===== src/rtl/dmem_req_ctrl_pkg.sv =====
// Shared types for the data-memory request path.
//   mem_in_s        : controller -> memory request packet
//   mem_out_s       : memory -> controller response packet
//   dmem_req_state  : controller progress (idle / request sent / request acked)
package dmem_req_ctrl_pkg;

    localparam int data_mem_addr_width_gp = 32;
    localparam int byte_lanes_gp          = 4;

    typedef enum logic [1:0] {
        DMEM_IDLE      = 2'd0,
        DMEM_REQ_SENT  = 2'd1,
        DMEM_REQ_ACKED = 2'd2
    } dmem_req_state;

    typedef struct packed {
        logic        valid;
        logic        wen;
        logic        byte_not_word;
        logic [31:0] write_data;
        logic        yumi;          // consumes a read response
    } mem_in_s;

    typedef struct packed {
        logic        valid;         // read_data is valid
        logic        yumi;          // request accepted
        logic [31:0] read_data;
    } mem_out_s;

endpackage


===== src/rtl/dmem_req_ctrl_if.sv =====
// Memory-side bus of the data-memory request controller.
//   to_mem_o   : request packet (controller drives)
//   mem_addr_o : registered request address (controller drives)
//   from_mem_i : response packet (memory drives)
// master = controller, slave = memory.
interface dmem_req_ctrl_if
    import dmem_req_ctrl_pkg::*;
#(
    parameter int addr_width_p = data_mem_addr_width_gp
) ();

    mem_in_s                 to_mem_o;
    logic [addr_width_p-1:0] mem_addr_o;
    mem_out_s                from_mem_i;

    modport master (output to_mem_o, output mem_addr_o, input from_mem_i);
    modport slave  (input to_mem_o, input mem_addr_o, output from_mem_i);

endinterface


===== src/rtl/dmem_byte_fmt.sv =====
// Byte-lane formatter, purely combinational.
//   isRead=0 (store path): byte op replicates the selected byte into all lanes.
//   isRead=1 (load path) : byte op zero-extends the selected lane.
//   Word ops pass dataIn through unchanged.
// Ports: isByte, laneSel (byte lane, little endian), dataIn, dataOut.
module dmem_byte_fmt
    import dmem_req_ctrl_pkg::*;
#(
    parameter bit isRead = 1'b0
) (
    input  logic        isByte,
    input  logic [1:0]  laneSel,
    input  logic [31:0] dataIn,
    output logic [31:0] dataOut
);

    logic [7:0] laneByte;

    assign laneByte = dataIn[{laneSel, 3'b000} +: 8];

    generate
        if (isRead) begin : gRead
            assign dataOut = isByte ? {24'b0, laneByte} : dataIn;
        end else begin : gWrite
            assign dataOut = isByte ? {byte_lanes_gp{laneByte}} : dataIn;
        end
    endgenerate

endmodule


===== src/rtl/dmem_req_ctrl.sv =====
// Data-memory request controller between execute stage and data memory.
// Turns LW/LBU/SW/SB into the mem_in_s/mem_out_s handshake, stalls the core
// until the access completes and returns byte-extracted load data.
// Ports:
//   clk, n_reset (sync, active low)
//   req_valid_i/req_wen_i/req_byte_i/req_addr_i/req_wdata_i : core request
//   stall_o, done_o, rdata_o : core response
//   err_o : watchdog error
//   mem (dmem_req_ctrl_if.master) : to_mem_o, mem_addr_o, from_mem_i
// Optional: DMEM_REQ_CTRL_TIMEOUT_EN adds a watchdog of timeout_cycles_p
// non-idle cycles; without it err_o is tied low.
module dmem_req_ctrl
    import dmem_req_ctrl_pkg::*;
#(
    parameter int addr_width_p     = data_mem_addr_width_gp,
    parameter int timeout_cycles_p = 256
) (
    input  logic                    clk,
    input  logic                    n_reset,
    input  logic                    req_valid_i,
    input  logic                    req_wen_i,
    input  logic                    req_byte_i,
    input  logic [addr_width_p-1:0] req_addr_i,
    input  logic [31:0]             req_wdata_i,
    output logic                    stall_o,
    output logic [31:0]             rdata_o,
    output logic                    done_o,
    output logic                    err_o,
    dmem_req_ctrl_if.master         mem
);

    dmem_req_state           state, stateNext;
    logic                    reqWen, reqByte;
    logic [addr_width_p-1:0] reqAddr;
    logic [31:0]             reqWdata, wdataFmt;
    logic                    toMemValid, toMemYumi;
    logic                    accept, errHold, timeoutHit;

    dmem_byte_fmt #(.isRead(1'b0)) wrFmt (
        .isByte (req_byte_i),
        .laneSel(2'b00),
        .dataIn (req_wdata_i),
        .dataOut(wdataFmt)
    );

    dmem_byte_fmt #(.isRead(1'b1)) rdFmt (
        .isByte (reqByte),
        .laneSel(reqAddr[1:0]),
        .dataIn (mem.from_mem_i.read_data),
        .dataOut(rdata_o)
    );

    // A timed-out controller refuses new work until reset.
    assign accept  = (state == DMEM_IDLE) && req_valid_i && !errHold;
    assign stall_o = req_valid_i & ~done_o;

    always_ff @(posedge clk) begin
        if (!n_reset) begin
            state    <= DMEM_IDLE;
            reqWen   <= 1'b0;
            reqByte  <= 1'b0;
            reqAddr  <= '0;
            reqWdata <= '0;
        end else begin
            state <= stateNext;
            if (accept) begin
                reqWen   <= req_wen_i;
                reqByte  <= req_byte_i;
                reqAddr  <= req_addr_i;
                reqWdata <= wdataFmt;
            end
        end
    end

    always_comb begin
        stateNext  = state;
        done_o     = 1'b0;
        toMemValid = 1'b0;
        toMemYumi  = 1'b0;
        case (state)
            DMEM_IDLE: begin
                if (accept) stateNext = DMEM_REQ_SENT;
            end
            DMEM_REQ_SENT: begin
                toMemValid = 1'b1;
                if (mem.from_mem_i.yumi) begin
                    if (reqWen) begin
                        done_o    = 1'b1;
                        stateNext = DMEM_IDLE;
                    end else if (mem.from_mem_i.valid) begin
                        // Data came back with the accept: consume it now.
                        done_o    = 1'b1;
                        toMemYumi = 1'b1;
                        stateNext = DMEM_IDLE;
                    end else begin
                        stateNext = DMEM_REQ_ACKED;
                    end
                end
            end
            DMEM_REQ_ACKED: begin
                if (mem.from_mem_i.valid) begin
                    done_o    = 1'b1;
                    toMemYumi = 1'b1;
                    stateNext = DMEM_IDLE;
                end
            end
            default: stateNext = DMEM_IDLE;
        endcase
        // Completion in the deadline cycle wins over the watchdog.
        if (timeoutHit) stateNext = DMEM_IDLE;
    end

    always_comb begin
        mem.to_mem_o               = '0;
        mem.to_mem_o.valid         = toMemValid;
        mem.to_mem_o.wen           = reqWen;
        mem.to_mem_o.byte_not_word = reqByte;
        mem.to_mem_o.write_data    = reqWdata;
        mem.to_mem_o.yumi          = toMemYumi;
    end

    assign mem.mem_addr_o = reqAddr;

`ifdef DMEM_REQ_CTRL_TIMEOUT_EN
    localparam int CntW = $clog2(timeout_cycles_p + 1);

    logic [CntW-1:0] toCnt;
    logic            errReg;

    // toCnt counts non-idle cycles of the current access, starting at 0.
    assign timeoutHit = (state != DMEM_IDLE) && !done_o &&
                        (toCnt == CntW'(timeout_cycles_p - 1));
    assign errHold    = errReg;
    assign err_o      = errReg;

    always_ff @(posedge clk) begin
        if (!n_reset) begin
            toCnt  <= '0;
            errReg <= 1'b0;
        end else begin
            if (accept)                  toCnt <= '0;
            else if (state != DMEM_IDLE) toCnt <= toCnt + 1'b1;
            if (timeoutHit)              errReg <= 1'b1;
        end
    end
`else
    logic unusedTimeout;

    assign unusedTimeout = ^timeout_cycles_p;
    assign timeoutHit    = 1'b0;
    assign errHold       = 1'b0;
    assign err_o         = 1'b0;
`endif

endmodule


===== src/flat_wrapper.sv =====
// flat-port wrapper written by rule: the top's interface ports become plain ports
module dmem_req_ctrl_flat import dmem_req_ctrl_pkg::*;
#(
    parameter int addr_width_p     = data_mem_addr_width_gp,
    parameter int timeout_cycles_p = 256
)
  (clk, n_reset, req_valid_i, req_wen_i, req_byte_i, req_addr_i, req_wdata_i, stall_o, rdata_o, done_o, err_o, mem_to_mem_o, mem_mem_addr_o, mem_from_mem_i);
  dmem_req_ctrl_if #(.addr_width_p(addr_width_p)) mem_i ();
  input  logic clk;
  input  logic n_reset;
  input  logic req_valid_i;
  input  logic req_wen_i;
  input  logic req_byte_i;
  input  logic [addr_width_p-1:0] req_addr_i;
  input  logic [31:0] req_wdata_i;
  output logic stall_o;
  output logic [31:0] rdata_o;
  output logic done_o;
  output logic err_o;
  output wire logic [$bits(mem_i.to_mem_o)-1:0] mem_to_mem_o;
  output wire logic [$bits(mem_i.mem_addr_o)-1:0] mem_mem_addr_o;
  input wire logic [$bits(mem_i.from_mem_i)-1:0] mem_from_mem_i;
  assign mem_to_mem_o = mem_i.to_mem_o;
  assign mem_mem_addr_o = mem_i.mem_addr_o;
  assign mem_i.from_mem_i = mem_from_mem_i;
  dmem_req_ctrl #(.addr_width_p(addr_width_p), .timeout_cycles_p(timeout_cycles_p)) u_core (.clk(clk), .n_reset(n_reset), .req_valid_i(req_valid_i), .req_wen_i(req_wen_i), .req_byte_i(req_byte_i), .req_addr_i(req_addr_i), .req_wdata_i(req_wdata_i), .stall_o(stall_o), .rdata_o(rdata_o), .done_o(done_o), .err_o(err_o), .mem(mem_i));
endmodule

===== config.mk =====
export PLATFORM = ihp-sg13g2
export DESIGN_NAME = dmem_req_ctrl_flat
export DESIGN_NICKNAME = d
export VERILOG_FILES = /design/src/rtl/dmem_req_ctrl_pkg.sv /design/src/rtl/dmem_req_ctrl_if.sv /design/src/rtl/dmem_byte_fmt.sv /design/src/rtl/dmem_req_ctrl.sv /design/src/flat_wrapper.sv
export SDC_FILE = /design/constraint.sdc
export NUM_CORES = 1
export LEC_CHECK = 0
export BUFFER_PORTS_ARGS = -buffer_cell sg13g2_buf_4
export CORE_MARGIN = 25
export CORE_UTILIZATION = 43
export CTS_BUF_LIST = sg13g2_buf_8 sg13g2_buf_16
export DETAILED_ROUTE_END_ITERATION = 7
export PLACE_DENSITY = 0.84
export SLEW_MARGIN = 20
export SYNTH_ARGS = -nofsm -noshare
export SYNTH_HDL_FRONTEND = slang
export SYNTH_SLANG_ARGS = --single-unit

===== constraint.sdc =====
create_clock -name clk -period 0.8 [get_ports clk]
set_input_delay 0.16 -clock clk [delete_from_list [all_inputs] [get_ports clk]]
set_output_delay 0.16 -clock clk [all_outputs]
set_load 0.05 [all_outputs]

==> results.cfg, run 1 <==
[outcome]
status = finished, violations left
violations = max-fanout violations, negative setup slack

[job]
cap_viol_max_count = 0

[yosys]
yosysTopAreaCellShare = 0.487
yosys.cell_count.top_type = a21oi_1
ys_warn_count = 1
netlist_top_cells_area = dfrbpq_1 (49%), a21oi_1 (10%), nor2b_1 (7.0%), o21ai_1 (5.8%), nand3_1 (5.6%)
syn_area_per_cell_um2 = 15.7
ys_types = 22
synth_top_cell_by_area = dfrbpq_1
synthFlopType = dfrbpq_1
synthCells = 436
ys_top_cells_by_count = a21oi_1 (75), dfrbpq_1 (68), nor2b_1 (53), o21ai_1 (44), nand3_1 (42)
synth_area_um2 = 6840
synth_seq_area_share = 0.487
synth_seq_cells = 68

[cts]
insertion_delay_ps = 290
cts_root_buf = buf_8
cts_made_buffers = 17
cts_sinks = 68
max-clock-path-buffers = 2
h-tree-depth = 4
cts_tree = built
path_clk_slew_ps = 30
ctsHoldBuffers = 0

[setup_path]
required_ps = 640
rrSetupSlack_ps = -350
end_kind = primary output
cp_max_fo = 8
cpPeakStageDelay_ps = 230
cp_cell_sequence = o21ai_1 > buf_2 > nor2b_1 > a221oi_1 > buf_4
r2r_end = u_core.reqWdata[19]
crit_type = reg2out
rr_worst_depth = 9
slowest_stage = dfrbpq_2
arrival_ps = 1210
cp-start-kind = register
rr_startpoint = u_core.state[1]

[sta]
rsz0062_at_grt = yes
hold_violations = 0
setup_viol = 107
drv_slew = 0
tightest_slew_ps = 232
fin_crit_ps = 1370
post-route-period-util = 1.72
whs_ps = 52.1
fmaxAchievable_ghz = 0.728
final.setup_skew_ps = 3.59
slew_headroom = 0.908
layout_setup_ws_ps = -574
drv_fanout = 1

[cells_and_area]
layoutNonFillerInstCount = 819
syn_to_final_growth_pct = 111
drive_above_1_share = 0.519
multi_input_area_um2 = 3360
num_antenna_cells = 0
final-seq-area_um2 = 3400
fillCellCount = 265
final_core_util = 0.950
fin_nets = 909
design_area_um2 = 14400

[power_and_ir_drop]
p_per_area_nw_per_um2 = 905
ir_worst_vdd_mv = 24.3
leakage_nw = 288
p_total_mw = 13.0

[detailed_routing]
detail_route.vias_per_cell = 6.79
first_iter_violations = 563
drtAntennaViolNets = 0
finalWirelength_um = 34300
drt_pass1_iterations = 4
vias = 5557
wl_per_cell_um = 41.9
drc = 0

[die]
taps = 0
start_util = 0.451
coreArea_um2 = 15200
die_x_um = 176
die_h_um = 176
ios = 206
dieArea_um2 = 31000
num_rows = 32

[grt]
overflow = 0
grt_max_degree = 17
metal2_usage = 0.285
grt_pass1_vias = 4708
use_metal3 = 0.162
antenna_found_initial = 0
grtUsageTotal = 0.109
metal4_usage = 0.00504
busiest_layer = Metal2
grt_pass1_wl_um = 37100

[placed_design]
dp_cells = 759
io_buffers = 204
place_area_um2 = 11000
dp_hpwl_um = 19700
place.gp.congestion = 0.644

[min_path]
worstHoldStart = req_addr_i[24]
whs_endpoint = u_core.mem.mem_addr_o[24]
hold_depth = 3
hold_path_class = in2reg
critical path, delay by kind of cell, from the launching register on:
family	cells	cell delay, ps
flops	1	230
compound gates	2	240
buf+inv	2	340
simple gates	1	100
layout by cell type, fill, tap and decap left out, types with 2 or more instances in the layout:
master,count
a21oi_1,56
a21oi_2,19
a221oi_1,8
and4_1,24
buf_1,38
buf_16,39
buf_2,27
buf_4,120
buf_8,128
dfrbpq_1,32
dfrbpq_2,36
inv_1,16
nand2_1,8
nand2b_1,24
nand3_1,42
nor2_2,2
nor2b_1,23
nor2b_2,30
nor3_1,9
nor3_2,19
o21ai_1,44
or2_2,2
tiehi,68
logic make-up after synthesis:
logic type             Yosys count  share of synthesized area
buffers and inverters           53                     0.0722
AND/OR/NAND/NOR                186                      0.264
other                            2                    0.00212
flip-flops                      68                      0.487
AO/OA/AOI/OAI                  127                      0.175
repair_timing:
item	in CTS	in global routing
endpoints found under the hold margin	0	0
gates cloned	0	0
setup buffers	22	19
gates resized for setup	105	188
setup endpoints to repair	124	164
pin swaps	61	86
per-stage QoR:
stage,setup TNS (ps),worst slack (ps)
3_5_place_dp,-9510,-313
6_report,-31730,-574
3_3_place_gp,-5050,-157
5_1_grt,-38040,-679
4_1_cts,-20040,-453
2_1_floorplan,-3290,-416
cell type report:
cell class / count / share of cell area
Clock buffer: 17 / 0.0520
Clock inverter: 15 / 0.00567
Inverter: 2 / 0.000882
Multi-Input combinational cell: 313 / 0.233
Sequential cell: 68 / 0.236
Tie cell: 69 / 0.0348
Timing Repair Buffer: 335 / 0.438
power by group:
| part | internal (mW) | total, mW | switching (mW) |
|---|---|---|---|
| Sequential | 4.93 | 5.10 | 0.165 |
| Clock | 3.05 | 4.45 | 1.40 |
| Combinational | 1.82 | 3.49 | 1.67 |
| Total | 9.80 | 13.0 | 3.23 |
sequential cells by signal (all words and copies together), names as in the netlist:
signal / flops
u_core.reqByte: 1
u_core.reqWdata: 32
u_core.reqWen: 1
u_core.mem.mem_addr_o: 32
u_core.state: 2
metal layers:
metal   share of wire  wire length (um)
Metal4          0.091              3130
Metal5         0.0021                72
Metal2           0.52             17900
Metal3           0.39             13300
how the worst max path moves through the flow:
stage	from	end	slack, ps	depth (start not counted)
6_report	u_core.mem.mem_addr_o[1]	rdata_o[6]	-570	5
5_1_grt	u_core.mem.mem_addr_o[1]	rdata_o[6]	-680	5
4_1_cts	u_core.mem.mem_addr_o[1]	rdata_o[2]	-450	5
3_5_place_dp	req_valid_i	u_core.mem.mem_addr_o[4]	-310	7
3_3_place_gp	u_core.mem.mem_addr_o[1]	rdata_o[7]	-160	4
2_1_floorplan	u_core.mem.mem_addr_o[1]	rdata_o[5]	-420	5
Note: power is estimated with default switching activity, not from simulation.
==> run 2, diff against run 1 <==
--- a/config.mk
+++ b/config.mk
@@ -7,10 +7,10 @@
 export LEC_CHECK = 0
 export BUFFER_PORTS_ARGS = -buffer_cell sg13g2_buf_4
 export CORE_MARGIN = 25
-export CORE_UTILIZATION = 43
+export CORE_UTILIZATION = 48
 export CTS_BUF_LIST = sg13g2_buf_8 sg13g2_buf_16
 export DETAILED_ROUTE_END_ITERATION = 7
-export PLACE_DENSITY = 0.84
+export PLACE_DENSITY = 0.88
 export SLEW_MARGIN = 20
 export SYNTH_ARGS = -nofsm -noshare
 export SYNTH_HDL_FRONTEND = slang
==> constraint.sdc (replaced) <==
create_clock -name clk -period 1.4 [get_ports clk]
set_input_delay 0.28 -clock clk [delete_from_list [all_inputs] [get_ports clk]]
set_output_delay 0.28 -clock clk [all_outputs]
set_load 0.05 [all_outputs]
==> run 2 against run 1 <==
The run still ends with max-fanout violations, negative setup slack unresolved. Non-clock buffer count shrank 56. Final area is 21% lower. Register-to-register slack better by 660 ps. Die area fell by 7.5%. Final cell count shrank 7.2%. Flip-flop and latch count stayed put. Routed wire length decreased by 34%. First-iteration DRC count is 42% lower.
==> results.cfg, run 2 (synthesis results as in run 1) <==
[outcome]
status = finished, violations left
violations = max-fanout violations, negative setup slack

[power_and_ir_drop]
p_per_area_nw_per_um2 = 577
p_total_mw = 6.55
ir_worst_vdd_mv = 12.4
leakage_nw = 279

[cts]
h-tree-depth = 4
cts_root_buf = buf_8
insertion_delay_ps = 290
cts_made_buffers = 17
ctsHoldBuffers = 0
max-clock-path-buffers = 2
cts_sinks = 68
path_clk_slew_ps = 30
cts_tree = built

[cells_and_area]
layoutNonFillerInstCount = 760
multi_input_area_um2 = 3040
drive_above_1_share = 0.329
fillCellCount = 526
syn_to_final_growth_pct = 66.0
final_cell_mix = buf_4 (202), a21oi_1 (74), tiehi (68)
final-seq-area_um2 = 3340
fin_nets = 853
layout_commonest_cell = buf_4
num_antenna_cells = 0

[sta]
slew_headroom = 0.926
fin_crit_ps = 1400
hold_violations = 0
drv_fanout = 1
post-route-period-util = 1.00
rsz0062_at_grt = yes
drv_slew = 0
layout_setup_ws_ps = -2.77
final.setup_skew_ps = 5.22
setup_viol = 1
tightest_slew_ps = 186
fmaxAchievable_ghz = 0.713

[die]
start_util = 0.492
coreArea_um2 = 13900
die_x_um = 169
taps = 0
ios = 206
num_rows = 31
dieArea_um2 = 28700
die_h_um = 169

[grt]
grt_max_degree = 17
grt_pass1_vias = 4312
grtUsageTotal = 0.105
grt_pass1_wl_um = 33000
antenna_found_initial = 0
overflow = 0

[setup_path]
crit_type = reg2out
end_kind = primary output
arrival_ps = 1120
cp_max_fo = 6
required_ps = 1120
cp-start-kind = register

[detailed_routing]
finalWirelength_um = 22500
vias = 4292
first_iter_violations = 325
drtAntennaViolNets = 0
drt_pass1_iterations = 4
drc = 0
detail_route.vias_per_cell = 5.65
wl_per_cell_um = 29.6

[min_path]
hold_path_class = in2reg

[placed_design]
io_buffers = 204
dp_hpwl_um = 18600
place.gp.congestion = 0.636
dp_cells = 727

[job]
cap_viol_max_count = 0
-- run 2: final timing paths --
| kind | to | startpoint | slack, ps | cells past startpoint |
|---|---|---|---|---|
| worst max-delay path | rdata_o[7] | u_core.mem.mem_addr_o[1] | -3 | 6 |
| worst min-delay path | u_core.state[1] | mem_from_mem_i[33] | 150 | 2 |
| worst max register to register | u_core.reqWdata[2] | u_core.state[1] | 310 | 5 |
| worst min register to register | u_core.reqWdata[27] | u_core.reqWdata[27] | 290 | 2 |
-- run 2: metrics by stage --
stage	hold slack, ps	setup TNS (ps)	setup slack (ps)	utilization	instance area [um2]
2_1_floorplan	295	0	18.3	-	7320
3_3_place_gp	285	0	253	0.744	10300
3_5_place_dp	286	0	200	0.744	10300
4_1_cts	143	-11.3	-5.89	0.810	11300
5_1_grt	128	-394	-82.7	0.817	11300
6_report	151	-2.77	-2.77	0.817	11300
-- run 2: where the power goes --
part / switching, mW / internal, mW / total (mW)
clock network: 0.697 / 1.73 / 2.43
registers: 0.0588 / 2.80 / 2.86
logic: 0.740 / 0.521 / 1.26
-- run 2: final cells by class --
class | count | area share
clock inverter | 12 | 0.00576
tie | 69 | 0.0441
sequential | 68 | 0.294
multi-input combinational | 313 | 0.268
timing repair buffer | 279 | 0.321
inverter | 2 | 0.00112
clock buffer | 17 | 0.0660
-- run 2: per-layer routing --
| metal | global-route usage | part of all wire | wire length (um) | vias to the layer above |
|---|---|---|---|---|
| Metal5 | 0 | 0 | 0 | - |
| Metal2 | 0.266 | 0.52 | 11600 | 1996 |
| Metal4 | 0.00157 | 0.030 | 668 | 0 |
| Metal3 | 0.163 | 0.45 | 10200 | 129 |
| Metal1 | - | - | - | 2167 |
-- run 2: worst max-delay path, cell delays in order, from the launching register on --
cell	delay (ps)
dfrbpq_2	210
buf_8	90
buf_8	70
nor2b_1	70
a21oi_1	50
a221oi_1	170
buf_4	180
-- run 2: what timing repair did --
action	in CTS	in global routing
setup buffers	4	0
resized for setup	10	19
pin swaps	2	2
setup endpoints to repair	15	24
